<file path="src/rtl/melody_pkg.sv">
`default_nettype none
// ============================================================================
// Module : melody_pkg
// Brief  : Shared note codes and sequencer state encoding.
// Rev    : 1.0  initial release
// ============================================================================
package melody_pkg;

    localparam logic [3:0] NOTE_REST = 4'b0000;
    localparam logic [3:0] DO        = 4'b1000;
    localparam logic [3:0] RE        = 4'b1001;
    localparam logic [3:0] MI        = 4'b1010;
    localparam logic [3:0] SOL       = 4'b1100;
    localparam logic [3:0] LA        = 4'b1101;
    localparam logic [3:0] DO_HI     = 4'b1111;

    typedef enum logic [1:0] {
        IDLE   = 2'd0,
        PLAY   = 2'd1,
        PAUSED = 2'd2
    } seq_state_t;

endpackage
`default_nettype wire

</file>
<file path="src/rtl/melody_sequencer.sv">
`default_nettype none
// ============================================================================
// Module : melody_sequencer
// Brief  : Steps a note table at a programmable tempo and emits note + onset.
// Rev    : 1.0  initial release
// ============================================================================
module melody_sequencer
    import melody_pkg::*;
#(
    parameter int ADDR_W     = 7,
    parameter int NOTE_W     = 4,
    parameter int FIRST_ADDR = 1,
    parameter int LAST_ADDR  = 63,
    parameter int TICK_W     = 24
) (
    input  logic              clk,
    input  logic              rst,
    input  logic              start,
    input  logic              stop,
    input  logic              pause,
    input  logic              loop_en,
    input  logic [TICK_W-1:0] step_len,
    output logic [ADDR_W-1:0] rom_addr,
    input  logic [NOTE_W-1:0] rom_data,
    output logic [NOTE_W-1:0] note,
    output logic              note_valid,
    output logic              note_start,
    output logic              busy,
    output logic              done
);

    localparam logic [1:0]        c_st_idle   = IDLE;
    localparam logic [1:0]        c_st_play   = PLAY;
    localparam logic [1:0]        c_st_paused = PAUSED;
    localparam logic [ADDR_W-1:0] c_first     = ADDR_W'(FIRST_ADDR);
    localparam logic [ADDR_W-1:0] c_last      = ADDR_W'(LAST_ADDR);
    localparam logic [TICK_W-1:0] c_one       = TICK_W'(1);

    logic [1:0]        r_state;
    logic [ADDR_W-1:0] r_addr;
    logic [TICK_W-1:0] r_cnt;
    logic [TICK_W-1:0] r_step_len;
    logic [NOTE_W-1:0] r_prev;
    logic [NOTE_W-1:0] r_note;
    logic              r_note_start;
    logic              r_done;

    logic              w_run;
    logic              w_cnt_zero;
    logic              w_cnt_last;
    logic              w_addr_last;
    logic              w_onset;
    logic [TICK_W-1:0] w_step_len_q;

    // Playback advances only in cycles where pause is low, so PLAY and
    // PAUSED freeze and resume on exactly the cycles pause changes.
    assign w_run        = (r_state != c_st_idle) && !pause;
    assign w_cnt_zero   = (r_cnt == '0);
    assign w_cnt_last   = (r_cnt == (r_step_len - c_one));
    assign w_addr_last  = (r_addr == c_last);
    assign w_onset      = w_cnt_zero && (rom_data != '0) && (rom_data != r_prev);
    assign w_step_len_q = (step_len == '0) ? c_one : step_len;

    always_ff @(posedge clk) begin
        if (rst) begin
            r_state      <= c_st_idle;
            r_addr       <= c_first;
            r_cnt        <= '0;
            r_step_len   <= c_one;
            r_prev       <= '0;
            r_note       <= '0;
            r_note_start <= 1'b0;
            r_done       <= 1'b0;
        end else if (stop) begin
            r_state      <= c_st_idle;
            r_addr       <= c_first;
            r_cnt        <= '0;
            r_note       <= '0;
            r_note_start <= 1'b0;
            r_done       <= 1'b0;
        end else if (start) begin
            r_state      <= c_st_play;
            r_addr       <= c_first;
            r_cnt        <= '0;
            r_step_len   <= w_step_len_q;
            r_prev       <= '0;
            r_note       <= '0;
            r_note_start <= 1'b0;
            r_done       <= 1'b0;
        end else begin
            r_note       <= '0;
            r_note_start <= 1'b0;
            r_done       <= 1'b0;
            if (r_state != c_st_idle) begin
                r_state <= pause ? c_st_paused : c_st_play;
            end
            if (w_run) begin
                r_note       <= rom_data;
                r_note_start <= w_onset;
                if (w_cnt_zero) begin
                    r_prev <= rom_data;
                end
                if (w_cnt_last) begin
                    r_cnt <= '0;
                    if (w_addr_last) begin
                        r_addr <= c_first;
                        // Clearing prev after the last step lets a looped
                        // first note re-trigger even if it equals the last.
                        if (loop_en) begin
                            r_prev <= '0;
                        end else begin
                            r_state <= c_st_idle;
                            r_done  <= 1'b1;
                        end
                    end else begin
                        r_addr <= r_addr + ADDR_W'(1);
                    end
                end else begin
                    r_cnt <= r_cnt + c_one;
                end
            end
        end
    end

    assign rom_addr   = r_addr;
    assign note       = r_note;
    assign note_valid = (r_note != '0);
    assign note_start = r_note_start;
    assign busy       = (r_state != c_st_idle);
    assign done       = r_done;

endmodule
`default_nettype wire

</file>
<file path="config.mk">
export PLATFORM = ihp-sg13g2
export DESIGN_NAME = melody_sequencer
export DESIGN_NICKNAME = d
export VERILOG_FILES = /design/src/rtl/melody_pkg.sv /design/src/rtl/melody_sequencer.sv
export SDC_FILE = /design/constraint.sdc
export NUM_CORES = 1
export LEC_CHECK = 0
export ABC_AREA = 1
export BUFFER_PORTS_ARGS = -buffer_cell sg13g2_buf_2
export CAP_MARGIN = 15
export CELL_PAD_IN_SITES_DETAIL_PLACEMENT = 1
export CELL_PAD_IN_SITES_GLOBAL_PLACEMENT = 1
export CORE_ASPECT_RATIO = 0.7
export CORE_UTILIZATION = 46
export CTS_CLUSTER_DIAMETER = 60
export DETAILED_ROUTE_END_ITERATION = 10
export PLACE_DENSITY_LB_ADDON = 0.1
export SLEW_MARGIN = 20
export SYNTH_ARGS = -nofsm -noshare
export SYNTH_HDL_FRONTEND = slang
export SYNTH_SLANG_ARGS = --single-unit
export TNS_END_PERCENT = 100
</file>
<file path="constraint.sdc">
create_clock -name clk -period 2.8 [get_ports clk]
set_clock_uncertainty 0.2 [all_clocks]
set_input_delay 0.14 -clock clk [delete_from_list [all_inputs] [get_ports clk]]
set_output_delay 0.14 -clock clk [all_outputs]
set_load 0.005 [all_outputs]
</file>
== Word-level counts from Yosys, hierarchy flattened ==
Index checks and enable logic that the tools add are counted.
Operators by class
  add/sub/neg operators: 3
  equality and inequality tests: 3
  muxes and demuxes: 17
  bitwise operators: 4
  reduce and logical (&&, ||, !) cells: 17
Operators with widths (number)
  24-bit logical NOT: 2
  24-bit 2-to-1 mux: 2
  24-bit by 1-bit adder with 24-bit output, second input constant: 1
  24-bit == test: 1
  4-bit 2-to-1 mux: 6
  24-bit by 1-bit subtractor with 24-bit output, second input constant: 1
  2-bit 2-to-1 mux: 6
  4-bit nonzero test: 2
  7-bit by 1-bit adder with 7-bit output, second input constant: 1
  7-bit by 6-bit == test with 1-bit output, second input constant: 1
  7-bit 2-to-1 mux: 1
  2-bit AND reduction: 3
  6-bit OR reduction: 1
  4-bit != test: 1
  1-bit NOT: 4
  2-bit nonzero test: 2
  4-bit OR reduction: 1
  1-bit logical AND: 3
  3-bit OR reduction: 1
  1-bit 2-to-1 mux: 2
  2-bit OR reduction: 1
  1-bit logical NOT: 1
Word-level totals
  register bits after elaboration: 67
  output and inout bits: 15

== Longest topological paths before layout ==
Gate-level depths: netlist of the first run.
  depth in word-level cells: 7
  depth in mapped cells: 26

== Worst setup path after synthesis of the first run ==
Ideal clock, no wire load.
  kind: reg2reg
  from: reg r_cnt[1]
  to: reg r_cnt[17]
  library setup time: 121 ps
  arrival time: 2243 ps
  slack: 235 ps
  stages on the path, launching flop included: 27
  clock period less this slack: 2565 ps
  cells stage by stage: dfrbpq_1 -> nand2_1 -> nor2_2 -> nand2_1 -> nor2b_1 -> nand2_1 -> nor2_2 -> nand2_1 -> nor2_1 -> inv_1 -> nor2_1 -> inv_1 -> nor2_1 -> inv_1 -> nor2_1 -> inv_1 -> nor2_1 -> inv_1 -> nor2_1 -> inv_1 -> nor2_1 -> inv_1 -> nor2_1 -> inv_1 -> nor3_1 -> xnor2_1 -> nor2_2
Between the ends
  cells in the longest elaborated chain, start to end: 2
  elaborated cells on any way between the ends: 3
  those cells by class: 1 x add/sub; 1 x eq/ne; 1 x mux
RTL lines
  from (decl): line melody_sequencer.sv:41  | logic [TICK_W-1:0] r_cnt;
  from (signal assigned): line melody_sequencer.sv:119  | r_cnt <= r_cnt + c_one;
  24-bit by 1-bit adder with 24-bit output or 24-bit == test (tied branches): line melody_sequencer.sv:119, melody_sequencer.sv:59
  24-bit 2-to-1 mux (*): line melody_sequencer.sv:103  | if (w_cnt_last) begin
Every way passes the cells marked *; elsewhere a longest branch is shown, timed or not.
A chain may end at the register's enable or synchronous reset.

== Final worst setup path of the first run ==
  from: reg r_step_len[0]
  to: reg r_addr[0], in the netlist rom_addr[0]
Between the ends
  cells in the longest elaborated chain, start to end: 3
RTL lines
  from (decl): line melody_sequencer.sv:42  | logic [TICK_W-1:0] r_step_len;
  from (signal assigned): line melody_sequencer.sv:69  | r_step_len <= c_one;
  from (signal assigned): line melody_sequencer.sv:85  | r_step_len <= w_step_len_q;
  24-bit by 1-bit subtractor with 24-bit output: line melody_sequencer.sv:59  | assign w_cnt_last = (r_cnt == (r_step_len - c_one));
  24-bit == test: line melody_sequencer.sv:59
  2-bit AND reduction (no source line)
  to (signal assigned): line melody_sequencer.sv:67  | r_addr <= c_first;
  to (signal assigned): line melody_sequencer.sv:76  | r_addr <= c_first;
  to (signal assigned): line melody_sequencer.sv:83  | r_addr <= c_first;
  to (decl): line melody_sequencer.sv:40  | logic [ADDR_W-1:0] r_addr;
No other way between the ends.

==> run_results.csv, run 1 <==
group,metric,value,unit
cells_and_area,synthToLayoutAreaGrowth,40.0,%
global_route,grt_pass1_vias,4481,
timing,tightest_slew,0.333,ns
logic_synthesis,synth.area.top_cells,"dfrbpq_1 44%, nand2_1 9.8%, nor2_1 6.8%, inv_1 6.5%, a21oi_1 4.7%",
timing,finalSetupViolations,37,
routing,ant_nets,0,
global_route,use_metal3,0.144,
status,violations,"fanout limit, setup timing",
power,p_int,0.00228,W
power,pwr-share-comb,0.077,
global_route,use_metal2,0.275,
logic_synthesis,synth_top_cell_area_share,0.438,
setup_path,slowest_stage,"nand4_1",
setup_path,critPathMaxFanout,8,
timing,rsz0062_at_grt,"true",
power,leakage,287,nW
logic_synthesis,syn_area,0.00749,mm²
setup_path,crit_required,2.78,ns
cells_and_area,nets,825,
cts,clk_latency,0.30,ns
routing,routedWlPerCell,28.4,µm
setup_path,slowest_delay,0.22,ns
placed_design,gp_congestion,0.513,
setup_path,crit_path_start_kind,"register",
logic_synthesis,synth_most_common_cell,"nand2_1",
floorplan,die_h,142,µm
global_route,grt-busiest-layer,"Metal2",
floorplan,core-area,0.0155,mm²
floorplan,num_io_pins,49,
logic_synthesis,ys_ff_latch,67,
floorplan,initial_core_util,0.483,
timing,maxSlewHeadroom,0.867,
power,sw_frac_of_total,0.184,
status,outcome,"finished with violations",
global_route,antenna_found_initial,0,
placed_design,io_buffers,48,
timing,setup_ws,-0.225,ns
global_route,grt_util_all_layers,0.101,
floorplan,rows,27,
cts,cts_made_buffers,17,
timing,drv_fanout,1,
power,vdd_drop_max,0.0109,V
cells_and_area,antenna_cells,0,
setup_path,cp_cell_sequence,"nor2_2 -> nand4_1 -> nor3_2 -> nand4_1 -> buf_1 -> nor3_2 -> nand4_1 -> buf_2 -> nor3_2 -> nand4_1 -> buf_2 -> nor2_2 -> nand3_1 -> buf_1 -> nand3_1 -> nand2_1 -> nor2_2 -> nand2_2 -> o21ai_1 -> buf_8 -> buf_2 -> nor2_2 -> nor2_1",
setup_path,arrival,3.00,ns
logic_synthesis,avgSynthCellArea,13.5,µm²
logic_synthesis,ys_top_cells_by_count,"101 x nand2_1, 89 x inv_1, 70 x nor2_1",
routing,drc_errors,0,
power,power_density,266,mW/mm²
global_route,grt_pass1_wl,30500,µm
cts,cts_tree,"built",
timing,hold_violations,0,
global_route,grt_overflow_total,0,
routing,first_pass_iters,5,
logic_synthesis,synth_top_flop_cell,"dfrbpq_1",
global_route,use_metal4,0.00278,
routing,vias,4717,
timing,timing.fmax,331,MHz
setup_path,end_kind,"register",
placed_design,dpl.hpwl,13100,µm
cts,path_clk_slew,0.03,ns
logic_synthesis,ys_types,26,
logic_synthesis,yosysTopAreaCell,"dfrbpq_1",
power,total_power,0.00279,W
timing,period_share,1.08,
routing,via_per_inst,5.88,
floorplan,nWellTaps,0,
timing,hold_ws,0.0314,ns
floorplan,dieArea,0.0266,mm²
cts,cts_sinks,67,
power,clockPowerShare,0.445,
flow_run,max-cap-violations,0,
cts,clockBufferDepth,2,
cells_and_area,drive_gt1_frac,0.203,
cts,cts_root_buf,"buf_8",
logic_synthesis,synth_cells,555,
global_route,grt_max_degree,17,
logic_synthesis,ys_seq_area_frac,0.438,
floorplan,die_w,188,µm
power,p_sw,0.000514,W
setup_path,crit_type,"reg -> reg",
power,pwr-share-seq,0.478,
logic_synthesis,yosysWarnings,1,
timing,period_needed,3.03,ns
cells_and_area,fillers,1086,
routing,drt-initial-drc-count,397,
hold_path,hp-class,"in -> reg",
cts,h-tree-depth,4,
routing,wl,22800,µm
placed_design,dp_slack,-0.147,ns
timing,slew_violations,0,
-- registers in the layout, summed over array words and instances (netlist names) --
signal and cells:
done 1, note 4, note_start 1, r_cnt 24, r_prev 4, r_state 2
r_step_len 24, rom_addr 7
-- power by group through the flow --
stage / clock (W) / sequential [W] / combinational, W
after detailed placement: 0 / 0.00134 / 0.000151
after CTS: 0.00124 / 0.00133 / 0.000185
final: 0.00124 / 0.00133 / 0.000215
after floorplan: 0 / 0.00134 / 0.000102
after global routing: 0.00130 / 0.00134 / 0.000236
after global placement: 0 / 0.00134 / 0.000144
-- cell families (layout without fill, tap and decap cells) --
family | count (synthesis) | after routing | share of synthesized area
buffers and inverters | 104 | 285 | 0.0915
AO/OA/AOI/OAI | 65 | 65 | 0.0794
AND/OR/NAND/NOR | 294 | 294 | 0.344
other | 1 | 67 | 0.000969
XOR/XNOR | 24 | 24 | 0.0465
flip-flops | 67 | 67 | 0.438
-- critical path: cells and delay by family, from the launching register on --
family / cells / cell delay [ns]
DFF: 1 / 0.18
AOI/OAI and AO/OA: 1 / 0.15
buffers and inverters: 6 / 0.71
and+or+nand+nor: 16 / 1.67
-- worst paths after layout --
check | start | end | slack, ns | cells past startpoint
setup / recovery | r_step_len[0] | rom_addr[0] | -0.23 | 23
hold / removal | stop | rom_addr[2] | 0.03 | 5
setup reg to reg | r_step_len[0] | rom_addr[0] | -0.23 | 23
hold reg to reg | rom_addr[6] | rom_addr[6] | 0.10 | 2
-- cells in the final DEF (no fill, tap or decap), drive strengths merged --
| cell | instances |
|---|---|
| tiehi | 67 |
| nor2b | 5 |
| nand2 | 102 |
| inv | 104 |
| o21ai | 25 |
| a21oi | 40 |
| nor4 | 7 |
| and2 | 3 |
| nand3 | 34 |
| dlygate4sd3 | 32 |
| xnor2 | 22 |
| nor2 | 82 |
| xor2 | 2 |
| dfrbpq | 67 |
| buf | 149 |
| nand4 | 17 |
| nor3 | 35 |
| and3 | 2 |
| or4 | 1 |
| nand2b | 6 |
-- stage by stage --
step,std cells,setup TNS [ns],instance area [µm²],utilization
6_report,802,-6.34,10500,0.675
5_1_grt,802,-17.49,10500,0.675
4_1_cts,770,-0.344,10100,0.648
3_5_place_dp,691,-3.36,8510,0.548
3_3_place_gp,691,-0.845,8510,0.548
2_1_floorplan,621,0,7970,-
-- layout make-up --
| class | count | area, µm² | share of cell area |
|---|---|---|---|
| Inverter | 91 | 504 | 0.0481 |
| Multi-Input combinational cell | 383 | 3700 | 0.353 |
| Tie cell | 67 | 486 | 0.0464 |
| Clock buffer | 17 | 749 | 0.0715 |
| Sequential cell | 67 | 3290 | 0.314 |
| Timing Repair Buffer | 164 | 1690 | 0.161 |
| Clock inverter | 13 | 70.8 | 0.00675 |
-- per-layer routing --
metal,part of all wire,vias to the layer above,wire length (µm)
Metal5,0.0035,-,79
Metal4,0.062,8,1420
Metal3,0.38,204,8550
Metal2,0.56,2253,12700
Metal1,-,2252,-
-- what timing repair did --
action	in CTS	in global routing
setup buffers	17	36
pin swaps	13	33
hold buffers	32	0
resized for setup	19	42
endpoints found under the hold margin	36	0
setup endpoints to repair	35	37
Note: power is estimated with default switching activity, not from simulation.
==> inputs of run 2 (changes only) <==
==> constraint.sdc (replaced) <==
create_clock -name clk -period 2.97 [get_ports clk]
set_clock_uncertainty 0.2 [all_clocks]
set_input_delay 0.1485 -clock clk [delete_from_list [all_inputs] [get_ports clk]]
set_output_delay 0.1485 -clock clk [all_outputs]
set_load 0.005 [all_outputs]
==> run 2 against run 1 <==
Against the previous run: the flow still finishes with violations (fanout limit, setup timing); via count fell by 6.6%; combinational power shrank 10%; first-iteration DRC count decreased by 24%; flip-flop and latch count stayed put; count of clock-buffer cells in the layout is the same; power decreased by 6.5%; clock power is 6% lower; global-route usage is 0.46 points lower; core utilization down 1.6 points; critical path depth fell by 2; critical path type unchanged; largest cell class unchanged.
==> run_results.csv, run 2 (synthesis results as in run 1) <==
group,metric,value,unit
status,outcome,"finished with violations",
status,violations,"fanout limit, setup timing",
timing,tightest_slew,0.543,ns
cells_and_area,drive_gt1_frac,0.185,
cells_and_area,instances_no_fill,774,
timing,finalSetupViolations,6,
placed_design,dpl.hpwl,13300,µm
floorplan,core-area,0.0155,mm²
floorplan,initial_core_util,0.483,
timing,hold_violations,0,
cts,cts_sinks,67,
cells_and_area,nets,797,
global_route,grt_pass1_vias,4408,
timing,slew_violations,0,
routing,drt-initial-drc-count,300,
timing,maxSlewHeadroom,0.784,
routing,vias,4408,
setup_path,crit_required,2.94,ns
floorplan,dieArea,0.0266,mm²
floorplan,rows,27,
global_route,grt_pass1_wl,29100,µm
floorplan,num_io_pins,49,
global_route,grt_overflow_total,0,
timing,period_needed,2.98,ns
setup_path,end_kind,"register",
floorplan,die_h,142,µm
timing,period_share,1.00,
cts,clockBufferDepth,2,
global_route,grt_util_all_layers,0.0964,
cts,clk_latency,0.30,ns
power,vdd_drop_max,0.00427,V
routing,wl,20300,µm
hold_path,hold_path_depth,2,
power,power_density,255,mW/mm²
setup_path,critPathMaxFanout,4,
routing,drc_errors,0,
power,clockPowerShare,0.445,
setup_path,crit_path_start_kind,"register",
timing,drv_fanout,1,
floorplan,nWellTaps,0,
cells_and_area,antenna_cells,0,
cts,h-tree-depth,4,
placed_design,dp.cells,681,
setup_path,crit_type,"reg -> reg",
floorplan,die_w,188,µm
timing,rsz0062_at_grt,"true",
cells_and_area,ff_latch_area,0.00329,mm²
routing,first_pass_iters,4,
routing,via_per_inst,5.70,
global_route,grt_max_degree,17,
placed_design,gp_congestion,0.518,
routing,ant_nets,0,
placed_design,io_buffers,48,
timing,timing.fmax,335,MHz
hold_path,hp-class,"reg -> reg",
cells_and_area,fillers,1093,
power,pwr-share-seq,0.481,
power,pwr-share-comb,0.074,
cells_and_area,final_common_cell,"inv_1",
cts,cts_root_buf,"buf_8",
flow_run,max-cap-violations,0,
power,sw_frac_of_total,0.178,
cells_and_area,final_area,0.0102,mm²
global_route,antenna_found_initial,0,
cts,path_clk_slew,0.03,ns
timing,hold_ws,0.112,ns
setup_path,slowest_stage,"dfrbpq_2",
setup_path,arrival,2.96,ns
placed_design,post_dp_cell_area,0.00844,mm²
setup_path,slowest_delay,0.19,ns
timing,setup_ws,-0.0142,ns
cells_and_area,multiInputGateArea,0.00362,mm²
setup_path,cp_cell_sequence,"nor2_2 -> nand4_1 -> nor3_2 -> nand4_1 -> buf_2 -> nor3_2 -> nand4_1 -> buf_2 -> nor3_2 -> nand4_1 -> buf_2 -> nor2_2 -> nand2_1 -> nand3_1 -> nand3_1 -> nor2_2 -> nand2_2 -> o21ai_1 -> buf_2 -> buf_1 -> nor3_2",
routing,routedWlPerCell,26.2,µm
cts,cts_tree,"built",
power,leakage,301,nW
power,p_sw,0.000466,W
cells_and_area,synthToLayoutAreaGrowth,36.6,%
setup_path,reg2reg_depth,21,
power,p_int,0.00215,W
cells_and_area,final_cell_mix,"102 x inv_1, 92 x nand2_1, 67 x tiehi, 65 x dfrbpq_1, 59 x nor2_1",
cts,cts_made_buffers,17,
==> run 2: metal layers <==
layer	wire, µm	track usage	part of all wire	vias to the layer above
Metal1	-	-	-	2189
Metal2	11400	0.256	0.56	2077
Metal3	7990	0.142	0.39	138
Metal4	882	0.00330	0.043	4
Metal5	44	0	0.0022	-
==> run 2: repair_timing <==
action	4_1_cts	5_1_grt
pin swaps	5	20
hold endpoints to repair	40	0
setup buffers	3	27
setup endpoints to repair	13	37
hold buffers	34	0
resized for setup	1	36
==> run 2: path summary, 6_finish.rpt <==
path,endpoint,start,slack (ns)
worst max register to register,r_cnt[19],r_step_len[1],-0.01
worst min register to register,rom_addr[2],rom_addr[2],0.11
worst min-delay path,rom_addr[2],rom_addr[2],0.11
worst max-delay path,r_cnt[19],r_step_len[1],-0.01
==> run 2: metrics by stage <==
stage | TNS [ns] | total power [W] | setup slack [ns] | util
detailed placement | -0.0293 | 0.00141 | -0.0117 | 0.543
CTS | 0 | 0.00259 | 0.0206 | 0.634
floorplan | 0 | 0.00136 | 0.405 | -
global route | -4.86 | 0.00269 | -0.176 | 0.659
global placement | 0 | 0.00140 | 0.0826 | 0.543
finish | -0.0412 | 0.00261 | -0.0142 | 0.659
==> run 2: power groups by stage <==
stage          Sequential, W  Combinational, W  Clock (W)
2_1_floorplan        0.00126         0.0000962          0
3_3_place_gp         0.00127          0.000133          0
3_5_place_dp         0.00127          0.000138          0
4_1_cts              0.00126          0.000168    0.00117
5_1_grt              0.00126          0.000212    0.00122
6_report             0.00126          0.000193    0.00116
==> run 2: cell type report <==
type	instances	area share
tie	67	0.0475
clock inverter	13	0.00691
inverter	91	0.0487
clock buffer	17	0.0732
timing repair buffer	136	0.149
sequential	67	0.321
multi-input combinational	383	0.354
==> run 2: worst max-delay path, delay by kind of cell (launching register included) <==
family          cells  cell delay (ns)
simple gates       15             1.65
compound gates      1             0.16
flops               1             0.19
buf+inv             5             0.65
